Note: the PDK is modified. The flow below ran on ASAP7 with modified .lib files, in which the cells' delays, pin capacitances and power were randomly rescaled. The results are therefore not those of the original ASAP7. The other PDK files (.lef, .gds, wire RC) are unchanged.

===== src/rtl/nibble_sequencer.sv =====
// nibble_sequencer: fetch/execute sequencer with run/halt/step control for the 4-bit core.
// Optional breakpoint unit is enabled by defining NIBBLE_SEQ_BREAKPOINT_EN.
module nibble_sequencer #(
    parameter int                    PC_WIDTH = 12,
    parameter logic [PC_WIDTH-1:0]   RESET_PC = '0
) (
    input  logic                clk,
    input  logic                reset_n,
    input  logic                run,
    input  logic                step_req,
    output logic                step_ack,
    output logic                halted,
    input  logic [7:0]          prog_byte,
    output logic [PC_WIDTH-1:0] pc,
    output logic                phase,
    output logic [3:0]          instr,
    output logic [3:0]          oprnd,
    output logic                c_flag,
    output logic                z_flag,
    input  logic                incPC,
    input  logic                loadPC,
    input  logic                loadFlags,
    input  logic                alu_c,
    input  logic                alu_z,
    output logic                exec_en
`ifdef NIBBLE_SEQ_BREAKPOINT_EN
    ,
    input  logic                bp_valid,
    input  logic [PC_WIDTH-1:0] bp_addr,
    output logic                bp_hit
`endif
);

    typedef enum logic [1:0] {S_HALT, S_FETCH, S_EXEC} state_t;

    state_t              r_state, w_state_nx;
    logic [PC_WIDTH-1:0] r_pc, w_pc_nx;
    logic [7:0]          r_ir, w_ir_nx;
    logic                r_c, w_c_nx;
    logic                r_z, w_z_nx;
    logic                r_single, w_single_nx;
    logic                r_step_ack, w_step_ack_nx;
    logic                r_bp_hit, w_bp_hit_nx;
    logic [PC_WIDTH-1:0] w_pc_inc, w_jump, w_exec_pc;
    logic                w_run_ok, w_bp_trip;

    assign w_pc_inc  = r_pc + PC_WIDTH'(1);
    assign w_jump    = PC_WIDTH'({r_ir[3:0], prog_byte});
    assign w_exec_pc = loadPC ? w_jump : (incPC ? w_pc_inc : r_pc);

`ifdef NIBBLE_SEQ_BREAKPOINT_EN
    assign w_run_ok  = run & ~r_bp_hit;
    assign w_bp_trip = bp_valid && (w_exec_pc == bp_addr);
    assign bp_hit    = r_bp_hit;
`else
    assign w_run_ok  = run;
    assign w_bp_trip = 1'b0;
`endif

    // Next-state, PC, fetch register, flag and handshake logic
    always_comb begin
        w_state_nx    = r_state;
        w_pc_nx       = r_pc;
        w_ir_nx       = r_ir;
        w_c_nx        = r_c;
        w_z_nx        = r_z;
        w_single_nx   = r_single;
        w_step_ack_nx = 1'b0;
        w_bp_hit_nx   = r_bp_hit;
        case (r_state)
            S_HALT: begin
                if (w_run_ok) begin
                    w_state_nx  = S_FETCH;
                    w_single_nx = 1'b0;
                end else if (step_req) begin
                    w_state_nx  = S_FETCH;
                    w_single_nx = 1'b1;
                    w_bp_hit_nx = 1'b0;
                end
            end
            S_FETCH: begin
                w_ir_nx    = prog_byte;
                w_pc_nx    = incPC ? w_pc_inc : r_pc;
                w_state_nx = S_EXEC;
            end
            S_EXEC: begin
                w_pc_nx = w_exec_pc;
                w_c_nx  = loadFlags ? alu_c : r_c;
                w_z_nx  = loadFlags ? alu_z : r_z;
                if (r_single) begin
                    w_state_nx    = S_HALT;
                    w_step_ack_nx = 1'b1;
                    w_single_nx   = 1'b0;
                end else if (w_bp_trip) begin
                    w_state_nx  = S_HALT;
                    w_bp_hit_nx = 1'b1;
                end else begin
                    w_state_nx = run ? S_FETCH : S_HALT;
                end
            end
            default: w_state_nx = S_HALT;
        endcase
    end

    // State registers; reset may land at any point, including mid-instruction
    always_ff @(posedge clk or negedge reset_n) begin
        if (!reset_n) begin
            r_state    <= S_HALT;
            r_pc       <= RESET_PC;
            r_ir       <= '0;
            r_c        <= 1'b0;
            r_z        <= 1'b0;
            r_single   <= 1'b0;
            r_step_ack <= 1'b0;
            r_bp_hit   <= 1'b0;
        end else begin
            r_state    <= w_state_nx;
            r_pc       <= w_pc_nx;
            r_ir       <= w_ir_nx;
            r_c        <= w_c_nx;
            r_z        <= w_z_nx;
            r_single   <= w_single_nx;
            r_step_ack <= w_step_ack_nx;
            r_bp_hit   <= w_bp_hit_nx;
        end
    end

    assign pc       = r_pc;
    assign phase    = (r_state == S_EXEC);
    assign halted   = (r_state == S_HALT);
    assign exec_en  = (r_state != S_HALT);
    assign instr    = r_ir[7:4];
    assign oprnd    = r_ir[3:0];
    assign c_flag   = r_c;
    assign z_flag   = r_z;
    assign step_ack = r_step_ack;

endmodule


===== config.mk =====
export PLATFORM = asap7
export DESIGN_NAME = nibble_sequencer
export DESIGN_NICKNAME = d
export VERILOG_FILES = /design/src/rtl/nibble_sequencer.sv
export SDC_FILE = /design/constraint.sdc
export NUM_CORES = 1
export LEC_CHECK = 0
export BUFFER_PORTS_ARGS = -buffer_cell BUFx2_ASAP7_75t_R
export CAP_MARGIN = 10
export CORE_MARGIN = 1.5
export CORE_UTILIZATION = 33
export CORNER = WC
export CTS_CLUSTER_SIZE = 24
export DETAILED_ROUTE_END_ITERATION = 7
export GPL_TIMING_DRIVEN = 0
export PLACE_DENSITY = 0.52
export SYNTH_ARGS = -nofsm -noshare
export SYNTH_HDL_FRONTEND = slang
export SYNTH_SLANG_ARGS = --single-unit
export WC_NLDM_LIB_FILES = /design/modified/asap7sc7p5t_AO_RVT_SS_nldm_211120.lib /design/modified/asap7sc7p5t_INVBUF_RVT_SS_nldm_220122.lib /design/modified/asap7sc7p5t_OA_RVT_SS_nldm_211120.lib /design/modified/asap7sc7p5t_SIMPLE_RVT_SS_nldm_211120.lib /design/modified/asap7sc7p5t_SEQ_RVT_SS_nldm_220123.lib

===== constraint.sdc =====
# times in ps, capacitances in fF
create_clock -name clk -period 830 [get_ports clk]
set_input_delay 41.5 -clock clk [delete_from_list [all_inputs] [get_ports clk]]
set_output_delay 41.5 -clock clk [all_outputs]
set_load 2 [all_outputs]

===== asap7_excerpts/config.mk =====
# From asap7/config.mk (excerpt)
# A value set with ?= is a default, which the design's own settings replace.
export DONT_USE_CELLS          = *x1p*_ASAP7* *xp*_ASAP7*
export DONT_USE_CELLS          += SDF* ICG*
export IO_PLACER_H             ?= M4
export IO_PLACER_V             ?= M5
export PLACE_DENSITY ?= 0.60
export MIN_ROUTING_LAYER       ?= M2
export MIN_CLK_ROUTING_LAYER   ?= M4
export MAX_ROUTING_LAYER       ?= M7

===== asap7_excerpts/tech.lef =====
# From asap7/lef/asap7_tech_1x_201209.lef (excerpt)
LAYER M1
  TYPE ROUTING ;
  DIRECTION VERTICAL ;
  PITCH 0.036 ;
  WIDTH 0.018 ;
END M1
LAYER M2
  TYPE ROUTING ;
  DIRECTION HORIZONTAL ;
  WIDTH 0.018 ;
  PITCH 0.045 0.036 ;
END M2
LAYER M3
  TYPE ROUTING ;
  DIRECTION VERTICAL ;
  PITCH 0.036 ;
  WIDTH 0.018 ;
END M3
LAYER M4
  TYPE ROUTING ;
  DIRECTION HORIZONTAL ;
  PITCH 0.048 ;
  WIDTH 0.024 ;
END M4
LAYER M5
  TYPE ROUTING ;
  DIRECTION VERTICAL ;
  PITCH 0.048 ;
  WIDTH 0.024 ;
END M5
LAYER M6
  TYPE ROUTING ;
  DIRECTION HORIZONTAL ;
  PITCH 0.064 ;
  WIDTH 0.032 ;
END M6
LAYER M7
  TYPE ROUTING ;
  DIRECTION VERTICAL ;
  PITCH 0.064 ;
  WIDTH 0.032 ;
  TYPE ROUTING ;
  DIRECTION VERTICAL ;
END M7
# From asap7/lef/asap7sc7p5t_28_R_1x_220121a.lef (excerpt)
SITE asap7sc7p5t
  CLASS CORE ;
  SIZE 0.054 BY 0.270 ;
END asap7sc7p5t

===== asap7_excerpts/setRC.tcl =====
# From asap7/setRC.tcl (excerpt)
# Resistance in kohm and capacitance in fF, per um of wire. Final timing uses extracted values instead.
set_layer_rc -layer M2 -resistance 4.62311E-02 -capacitance 1.84542E-01
set_layer_rc -layer M3 -resistance 3.63251E-02 -capacitance 1.53955E-01
set_layer_rc -layer M4 -resistance 2.03083E-02 -capacitance 1.89434E-01
set_layer_rc -layer M5 -resistance 1.93005E-02 -capacitance 1.71593E-01
set_layer_rc -layer M6 -resistance 1.18619E-02 -capacitance 1.76146E-01
set_layer_rc -layer M7 -resistance 1.25311E-02 -capacitance 1.47030E-01
set_wire_rc -signal -resistance 3.23151E-02 -capacitance 1.73323E-01
set_wire_rc -clock -resistance 5.13971E-02 -capacitance 1.44549E-01

===== asap7_excerpts/modified/cells.lib =====
/* modified .lib: these are not the original PDK's values */
/* Excerpt of the modified library that the flow read. It holds, for a selection of cell families,
   the type with the most total area after synthesis. It also covers part of the worst setup path
   after layout. Some of that path's arcs have their delay table, with only the index points near
   the path's slews and loads. The other tables are samples, cut to their first index points. Units
   and nominal conditions, the same in each file, are given once. Everything else is left out. */
/* /design/modified/asap7sc7p5t_AO_RVT_SS_nldm_211120.lib (modified) */
library (asap7sc7p5t_AO_RVT_SS_nldm_211120) {
  delay_model : table_lookup;
  capacitive_load_unit (1,ff);
  leakage_power_unit : "1pW";
  time_unit : "1ps";
  voltage_unit : "1V";
  nom_voltage : 0.63;
  lu_table_template (delay_template_7x7_x1) {
    variable_1 : input_net_transition;
    variable_2 : total_output_net_capacitance;
  }
  power_lut_template (power_template_7x7_x1) {
    variable_1 : input_transition_time;
    variable_2 : total_output_net_capacitance;
  }
  cell (AO21x1_ASAP7_75t_R) {
    area : 0.08748;
    leakage_power () {
      value : 877.564;
    }
    pin (Y) {
      direction : output;
      function : "(A1 * A2) + (B)";
      timing () {
        related_pin : "A1";
        timing_sense : positive_unate;
        timing_type : combinational;
        cell_rise (delay_template_7x7_x1) {
          index_1 ("5, 10");
          index_2 ("0.72, 1.44, 2.88");
          values ( \
            "17.6619, 21.4202, 28.3445", \
            "18.5657, 22.3263, 29.2496" \
          );
        }
      }
      internal_power () {
        related_pin : "B";
        when : "(!A1 * !A2)";
        rise_power (power_template_7x7_x1) {
          index_1 ("5, 10");
          index_2 ("0.72, 1.44, 2.88");
          values ( \
            "0.0891728, 0.0920981, 0.0943337", \
            "0.0865898, 0.0896282, 0.0920751" \
          );
        }
      }
    }
    pin (A1) {
      direction : input;
      capacitance : 0.473346;
      rise_capacitance : 0.473346;
      fall_capacitance : 0.466495;
    }
    pin (A2) {
      direction : input;
      capacitance : 0.485992;
      rise_capacitance : 0.485773;
      fall_capacitance : 0.485992;
    }
    pin (B) {
      direction : input;
      capacitance : 0.48681;
      rise_capacitance : 0.483314;
      fall_capacitance : 0.48681;
    }
  }
}
/* /design/modified/asap7sc7p5t_INVBUF_RVT_SS_nldm_220122.lib (modified) */
library (asap7sc7p5t_INVBUF_RVT_SS_nldm_211120) {
  lu_table_template (delay_template_7x7_x1) {
    variable_1 : input_net_transition;
    variable_2 : total_output_net_capacitance;
  }
  power_lut_template (power_template_7x7_x1) {
    variable_1 : input_transition_time;
    variable_2 : total_output_net_capacitance;
  }
  cell (BUFx2_ASAP7_75t_R) {
    area : 0.0729;
    leakage_power () {
      value : 924.091;
    }
    pin (Y) {
      direction : output;
      function : "A";
      timing () {
        related_pin : "A";
        timing_sense : positive_unate;
        timing_type : combinational;
        cell_rise (delay_template_7x7_x1) {
          index_1 ("5, 10, 20, 40");
          index_2 ("1.44, 2.88, 5.76, 11.52");
          values ( \
            "23.1867, 28.2196, 37.3971, 55.145", \
            "24.989, 30.0443, 39.1275, 56.953", \
            "28.4021, 33.4119, 42.5979, 60.3535", \
            "34.8669, 39.8961, 49.0907, 66.7666" \
          );
        }
        cell_fall (delay_template_7x7_x1) {
          index_1 ("20, 40");
          index_2 ("5.76, 11.52");
          values ( \
            "43.2318, 57.0087", \
            "49.8886, 63.5226" \
          );
        }
      }
    }
    pin (A) {
      direction : input;
      capacitance : 0.501435;
      rise_capacitance : 0.501435;
      fall_capacitance : 0.501311;
    }
  }
  cell (INVx1_ASAP7_75t_R) {
    area : 0.04374;
    leakage_power () {
      value : 509.154;
    }
    pin (Y) {
      direction : output;
      function : "!A";
      timing () {
        related_pin : "A";
        timing_sense : negative_unate;
        timing_type : combinational;
        cell_rise (delay_template_7x7_x1) {
          index_1 ("40, 80, 160");
          index_2 ("0.72, 1.44");
          values ( \
            "10.8906, 14.4861", \
            "14.4341, 19.4408", \
            "18.9055, 25.8449" \
          );
        }
      }
      internal_power () {
        related_pin : "A";
        rise_power (power_template_7x7_x1) {
          index_1 ("5, 10");
          index_2 ("0.72, 1.44, 2.88");
          values ( \
            "0.125601, 0.12754, 0.128918", \
            "0.12201, 0.124774, 0.126399" \
          );
        }
      }
    }
    pin (A) {
      direction : input;
      capacitance : 0.520889;
      rise_capacitance : 0.520889;
      fall_capacitance : 0.520301;
    }
  }
}
/* /design/modified/asap7sc7p5t_OA_RVT_SS_nldm_211120.lib (modified) */
library (asap7sc7p5t_OA_RVT_SS_nldm_211120) {
  lu_table_template (delay_template_7x7_x1) {
    variable_1 : input_net_transition;
    variable_2 : total_output_net_capacitance;
  }
  cell (OA31x2_ASAP7_75t_R) {
    area : 0.2187;
    leakage_power () {
      value : 1030.39;
    }
    pin (Y) {
      direction : output;
      function : "(A1 * B1) + (A2 * B1) + (A3 * B1)";
      timing () {
        related_pin : "A1";
        timing_sense : positive_unate;
        timing_type : combinational;
        cell_rise (delay_template_7x7_x1) {
          index_1 ("5, 10");
          index_2 ("1.44, 2.88");
          values ( \
            "30.8555, 35.7965", \
            "31.9859, 36.9421" \
          );
        }
      }
    }
    pin (A1) {
      direction : input;
      capacitance : 1.01823;
      rise_capacitance : 1.00589;
      fall_capacitance : 1.01823;
    }
    pin (A2) {
      direction : input;
      capacitance : 1.02351;
      rise_capacitance : 1.01403;
      fall_capacitance : 1.02351;
    }
    pin (A3) {
      direction : input;
      capacitance : 1.24507;
      rise_capacitance : 1.24507;
      fall_capacitance : 1.24118;
    }
    pin (B1) {
      direction : input;
      capacitance : 0.578036;
      rise_capacitance : 0.578036;
      fall_capacitance : 0.570967;
    }
  }
}
/* /design/modified/asap7sc7p5t_SIMPLE_RVT_SS_nldm_211120.lib (modified) */
library (asap7sc7p5t_SIMPLE_RVT_SS_nldm_211120) {
  lu_table_template (delay_template_7x7_x1) {
    variable_1 : input_net_transition;
    variable_2 : total_output_net_capacitance;
  }
  cell (AND2x2_ASAP7_75t_R) {
    area : 0.08748;
    pin (Y) {
      direction : output;
      function : "(A * B)";
      timing () {
        related_pin : "B";
        timing_sense : positive_unate;
        timing_type : combinational;
        cell_rise (delay_template_7x7_x1) {
          index_1 ("40, 80");
          index_2 ("1.44, 2.88");
          values ( \
            "22.3181, 25.5348", \
            "27.5701, 30.8818" \
          );
        }
      }
    }
    pin (A) {
      direction : input;
      capacitance : 0.478821;
      rise_capacitance : 0.478821;
      fall_capacitance : 0.467755;
    }
    pin (B) {
      direction : input;
      capacitance : 0.524715;
      rise_capacitance : 0.52418;
      fall_capacitance : 0.524715;
    }
  }
  cell (AND3x1_ASAP7_75t_R) {
    area : 0.08748;
    leakage_power () {
      value : 1115.77;
    }
    pin (Y) {
      direction : output;
      function : "(A * B * C)";
    }
    pin (A) {
      direction : input;
      capacitance : 0.587075;
      rise_capacitance : 0.585339;
      fall_capacitance : 0.587075;
    }
    pin (B) {
      direction : input;
      capacitance : 0.546912;
      rise_capacitance : 0.546912;
      fall_capacitance : 0.537123;
    }
    pin (C) {
      direction : input;
      capacitance : 0.546067;
      rise_capacitance : 0.546067;
      fall_capacitance : 0.534386;
    }
  }
  cell (NAND2x1_ASAP7_75t_R) {
    area : 0.08748;
    leakage_power () {
      value : 683.333;
    }
    pin (Y) {
      direction : output;
      function : "(!A) + (!B)";
      timing () {
        related_pin : "A";
        timing_sense : negative_unate;
        timing_type : combinational;
        cell_rise (delay_template_7x7_x1) {
          index_1 ("5, 10");
          index_2 ("0.72, 1.44, 2.88");
          values ( \
            "9.66157, 12.7251, 18.7231", \
            "10.7228, 13.8127, 19.8356" \
          );
        }
      }
    }
    pin (A) {
      direction : input;
      capacitance : 1.10988;
      rise_capacitance : 1.10988;
      fall_capacitance : 1.0709;
    }
    pin (B) {
      direction : input;
      capacitance : 1.10933;
      rise_capacitance : 1.10922;
      fall_capacitance : 1.10933;
    }
  }
  cell (NOR2x1_ASAP7_75t_R) {
    area : 0.08748;
    leakage_power () {
      value : 1014.4;
    }
    pin (Y) {
      direction : output;
      function : "(!A * !B)";
      timing () {
        related_pin : "A";
        timing_sense : negative_unate;
        timing_type : combinational;
        cell_rise (delay_template_7x7_x1) {
          index_1 ("5, 10, 20");
          index_2 ("0.72, 1.44, 2.88");
          values ( \
            "11.853, 15.8056, 23.6245", \
            "13.2403, 17.2222, 25.0732", \
            "15.6419, 19.6535, 27.5523" \
          );
        }
      }
    }
    pin (A) {
      direction : input;
      capacitance : 1.10004;
      rise_capacitance : 1.06832;
      fall_capacitance : 1.10004;
    }
    pin (B) {
      direction : input;
      capacitance : 1.11812;
      rise_capacitance : 1.11812;
      fall_capacitance : 1.1161;
    }
  }
  cell (OR3x1_ASAP7_75t_R) {
    area : 0.08748;
    leakage_power () {
      value : 757.096;
    }
    pin (Y) {
      direction : output;
      function : "(A) + (B) + (C)";
      timing () {
        related_pin : "A";
        timing_sense : positive_unate;
        timing_type : combinational;
        cell_rise (delay_template_7x7_x1) {
          index_1 ("5, 10");
          index_2 ("0.72, 1.44, 2.88");
          values ( \
            "17.5182, 21.9562, 30.4603", \
            "19.1064, 23.5662, 32.1104" \
          );
        }
      }
    }
    pin (A) {
      direction : input;
      capacitance : 0.554671;
      rise_capacitance : 0.554671;
      fall_capacitance : 0.553923;
    }
    pin (B) {
      direction : input;
      capacitance : 0.516012;
      rise_capacitance : 0.509352;
      fall_capacitance : 0.516012;
    }
    pin (C) {
      direction : input;
      capacitance : 0.516538;
      rise_capacitance : 0.507515;
      fall_capacitance : 0.516538;
    }
  }
  cell (TIEHIx1_ASAP7_75t_R) {
    area : 0.04374;
    leakage_power () {
      value : 0.473978;
    }
    pin (H) {
      direction : output;
      function : "1";
    }
  }
  cell (XNOR2x2_ASAP7_75t_R) {
    area : 0.16038;
    leakage_power () {
      value : 2263.17;
    }
    pin (Y) {
      direction : output;
      function : "(A * B) + (!A * !B)";
      timing () {
        related_pin : "A";
        timing_sense : positive_unate;
        timing_type : combinational;
        when : "B";
        cell_rise (delay_template_7x7_x1) {
          index_1 ("5, 10, 20");
          index_2 ("1.44, 2.88, 5.76");
          values ( \
            "27.0698, 32.0655, 40.6972", \
            "28.1932, 33.1907, 41.8233", \
            "30.4073, 35.3957, 44.031" \
          );
        }
      }
    }
    pin (A) {
      direction : input;
      capacitance : 0.938279;
      rise_capacitance : 0.937432;
      fall_capacitance : 0.938279;
    }
    pin (B) {
      direction : input;
      capacitance : 0.893143;
      rise_capacitance : 0.893143;
      fall_capacitance : 0.804594;
    }
  }
}
/* /design/modified/asap7sc7p5t_SEQ_RVT_SS_nldm_220123.lib (modified) */
library (asap7sc7p5t_SEQ_RVT_SS_nldm_220123) {
  lu_table_template (delay_template_7x7) {
    variable_1 : input_net_transition;
    variable_2 : total_output_net_capacitance;
  }
  power_lut_template (passive_power_template_7x1) {
    variable_1 : input_transition_time;
  }
  cell (DFFASRHQNx1_ASAP7_75t_R) {
    area : 0.37908;
    leakage_power () {
      value : 1761.93;
    }
    pin (QN) {
      direction : output;
      function : "IQN";
      timing () {
        related_pin : "CLK";
        timing_sense : non_unate;
        timing_type : rising_edge;
        cell_fall (delay_template_7x7) {
          index_1 ("40, 80");
          index_2 ("1.44, 2.88, 5.76");
          values ( \
            "63.3231, 72.1351, 84.8644", \
            "70.1753, 78.988, 91.7302" \
          );
        }
      }
    }
    pin (CLK) {
      direction : input;
      capacitance : 0.551157;
      rise_capacitance : 0.551157;
      fall_capacitance : 0.550413;
      internal_power () {
        when : "(!D * !RESETN * !SETN * !QN)";
        rise_power (passive_power_template_7x1) {
          index_1 ("5, 10, 20");
          values ( \
            "0.220759, 0.219124, 0.216534" \
          );
        }
      }
    }
    pin (D) {
      direction : input;
      capacitance : 0.67032;
      rise_capacitance : 0.67032;
      fall_capacitance : 0.66255;
    }
    pin (RESETN) {
      direction : input;
      capacitance : 0.894112;
      rise_capacitance : 0.894112;
      fall_capacitance : 0.890354;
    }
    pin (SETN) {
      direction : input;
      capacitance : 1.30354;
      rise_capacitance : 1.30354;
      fall_capacitance : 1.30289;
    }
    ff (IQN,IQNN) {
      clear : "!SETN";
      clocked_on : "CLK";
      next_state : "!D";
      preset : "!RESETN";
    }
  }
}

(results with the modified .lib)
---- Cells and area after synthesis, for the excerpt's cell types ----
cells by type
  cell              count  area (um^2)
  DFFASRHQNx1       26     9.856
  AO21x1            17     1.487
  INVx1             33     1.443
  OA31x2            5      1.094
  NOR2x1            11     0.962
  BUFx2             12     0.875
  OR3x1             8      0.700
  NAND2x1           6      0.525
  AND3x1            5      0.437
  AND2x2            4      0.350
  XNOR2x2           1      0.160
  TIEHIx1           1      0.044
  other types (18)  49     6.459
  total             178    24.392

---- Cell delays on the worst setup path of the routed design ----
Loads are pin plus wire capacitance. Wire resistance can move a delay away from a plain table lookup.
launch
  path kind ............................... register -> output
  clock arrival at the launching flip-flop .. 77.3 ps
arcs
  cell         timing arc  transitions  wire delay to the input (ps)  slew at the input (ps)  fanout  load capacitance (fF)  cell delay (ps)
  DFFASRHQNx1  CLK->QN     rise->fall   0.0                           79.4                    3       2.38                   75.7
  BUFx2        A->Y        fall->fall   0.1                           34.5                    10      9.62                   56.3
  INVx1        A->Y        fall->rise   0.6                           55.6                    2       1.16                   14.8
  BUFx2        A->Y        rise->rise   0.1                           17.4                    10      8.81                   50.3
  AND2x2       B->Y        rise->rise   1.8                           67.9                    1       0.59                   24.0
  BUFx2        A->Y        rise->rise   0.0                           8.2                     1       2.17                   26.8
end of the path
  arrival ................................. 328.0 ps
  data required time ...................... 788.5 ps
  path slack .............................. 460.5 ps

(results with the modified .lib)
==> flow_summary.toml <==
[sta]
timing.fmax_ghz = 2.71
drv_slew = 0
period_share_pct = 44.5
post-route-min-period_ps = 370
rsz0062_at_grt = "false"
slew_headroom_pct = 35.3
finalSetupTns_ps = 0
fin_skew_ps = 9.87
hold_viol = 0
worst_pin_slew_ps = 207
finalSetupViolCount = 0

[run_status]
status = "finished, final reports clean"

[cts]
htree_levels = 1
clockRootBuffer = "BUFx2"
clkLatencyLatePin_ps = 79
cts.sinks = 26
cts_setup_buffers = 0
numCtsBuffers = 3
cts_tree = "done"
path_clk_slew_ps = 83
clockBufferDepth = 2
post_cts_resize_count = 0

[drt]
drtAntennaViolNets = 0
drt-total-wl_um = 589
drc = 0
routedWlPerCell_um = 1.82
viasPerCell = 5.87
dr.first_iter.drc_count = 30
dr.pass1.iters = 2
vias = 1896

[synthesis]
ys_types = 30
ys_ff_latch = 26
synth_seq_area_share_pct = 40.4
synth_area_um2 = 24.4
syn_avg_cell_area_um2 = 0.137
synth_ff_type = "DFFASRHQNx1"
yosysWarnings = 1
async_flop_share_pct = 100
postSynthCellCount = 178

[finish]
final_cells = 323
area_growth_syn_to_layout_pct = 29.5
drive_above_1_share_pct = 37.5
final_util_pct = 44.2
mostFrequentLayoutCells = "BUFx2 (69), INVx1 (33), DFFASRHQNx1 (26), TIEHIx1 (26), AO21x1 (17)"
fin_nets = 279
final_common_cell = "BUFx2"
n_antenna_cell = 0

[placement]
place.gp.congestion = 0.516
dp_hpwl_um = 445
numPortBuffers = 41
place_inst = 306

[hold_path]
hold_path.class = "in2reg"

[setup_path]
worstPathRequired_ps = 789
worst-path-max-fanout = 10
arrival_ps = 328
cp-start-kind = "register"
critPathKind = "reg2out"
endpoint_kind = "primary output"

[die]
core_um2 = 71.4
num_rows = 31
die_y_um = 11.6
io_pins = 43
die-area_um2 = 134
start_util_pct = 34.2
die_x_um = 11.6

[global_routing]
grt_overflow = 0
globalRouteTotalUtil_pct = 5.36
grt_max_degree = 27
grt_pass1_wl_um = 941
grt_pass1_vias = 1832

[power_and_ir_drop]
vdd_drop_max_mv = 1.22
p_per_area_nw_per_um2 = 6360
p_leak_nw = 146

[run]
maxCapViolCount = 0
[logic make-up after synthesis]
| family | synth area share, % |
|---|---|
| other cells | 0.179 |
| simple gates | 20.1 |
| compound gates | 27.9 |
| buf+inv | 10.1 |
| xor+xnor | 1.32 |
| flops | 40.4 |
[path summary, 6_finish.rpt]
check / depth (start not counted) / to / start / slack [ps]
setup reg to reg: 5 / pc[10] / pc[3] / 476
min in group asynchronous: 1 / r_ir[0] / reset_n / 10
hold reg to reg: 2 / step_ack / r_single / 55
setup / recovery: 5 / phase / r_state[1] / 460
hold / removal: 3 / r_ir[4] / prog_byte[4] / 6
max in group asynchronous: 1 / step_ack / reset_n / 776
[what timing repair did]
action,in CTS,in global routing
hold endpoints to repair,12,0
endpoints found under the setup margin,0,0
hold buffers,13,0
[cell usage after synthesis, types with 2 or more instances]
library cell | count | area share, %
OA31x2 | 5 | 4.5
OR5x1 | 3 | 1.4
AND4x1 | 3 | 1.3
OA211x2 | 3 | 1.4
AND3x1 | 5 | 1.8
AO31x2 | 5 | 4.8
AO21x1 | 17 | 6.1
NAND2x1 | 6 | 2.2
AO32x1 | 2 | 0.96
OAI21x1 | 5 | 2.4
DFFASRHQNx1 | 26 | 40
INVx1 | 33 | 5.9
AOI22x1 | 2 | 1.2
OA21x2 | 5 | 2.1
NAND3x1 | 2 | 1.3
OR3x1 | 8 | 2.9
OAI22x1 | 2 | 1.2
OR4x1 | 6 | 2.5
AO22x1 | 5 | 2.7
BUFx2 | 12 | 3.6
NOR2x1 | 11 | 3.9
AND2x2 | 4 | 1.4
[critical path: stages, from the launching register on]
cell,delay [ps]
DFFASRHQNx1,76
BUFx2,56
INVx1,15
BUFx2,50
AND2x2,24
BUFx2,27
[per-layer routing]
| layer | GRT usage [%] | up-vias | routed length [µm] |
|---|---|---|---|
| M1 | - | 753 | - |
| M2 | 12.4 | 1048 | 253 |
| M3 | 10.5 | 77 | 271 |
| M4 | 1.88 | 18 | 44 |
| M5 | 1.39 | 0 | 20 |
| M6 | 0 | 0 | 0 |
| M7 | 0 | - | 0 |
[layout make-up]
| type | count | area (µm²) |
|---|---|---|
| Clock buffer | 4 | 0.365 |
| Tap cell | 62 | 1.81 |
| Timing Repair Buffer | 54 | 3.94 |
| Multi-Input combinational cell | 105 | 12.0 |
| Tie cell | 26 | 1.14 |
| Buffer | 13 | 1.02 |
| Fill cell | 420 | 39.8 |
| Inverter | 33 | 1.44 |
| Sequential cell | 26 | 9.86 |
[where the power goes]
| group | internal (W) | switching, W | total, W |
|---|---|---|---|
| registers | 0.0000512 | 0.0000137 | 0.0000649 |
| logic | 0.0000539 | 0.0000667 | 0.000121 |
| clock network | 0.00000461 | 0.0000109 | 0.0000155 |
[stage by stage]
step                      total power [W]  setup slack (ps)  hold slack, ps  area [µm²]
after floorplan                  0.000157               503            24.0        25.5
after global placement           0.000186               491            57.6        30.3
after detailed placement         0.000186               488            56.9        30.3
after CTS                        0.000203               458            6.06        31.6
after global routing             0.000211               446            5.05        31.6
final                            0.000201               460            6.43        31.6
[flip-flops by register name (all words and copies together), names as in the netlist]
| register | count |
|---|---|
| r_state | 2 |
| c_flag | 1 |
| r_ir | 8 |
| pc | 12 |
| r_single | 1 |
| z_flag | 1 |
| step_ack | 1 |
Note: power is estimated with default switching activity, not from simulation.
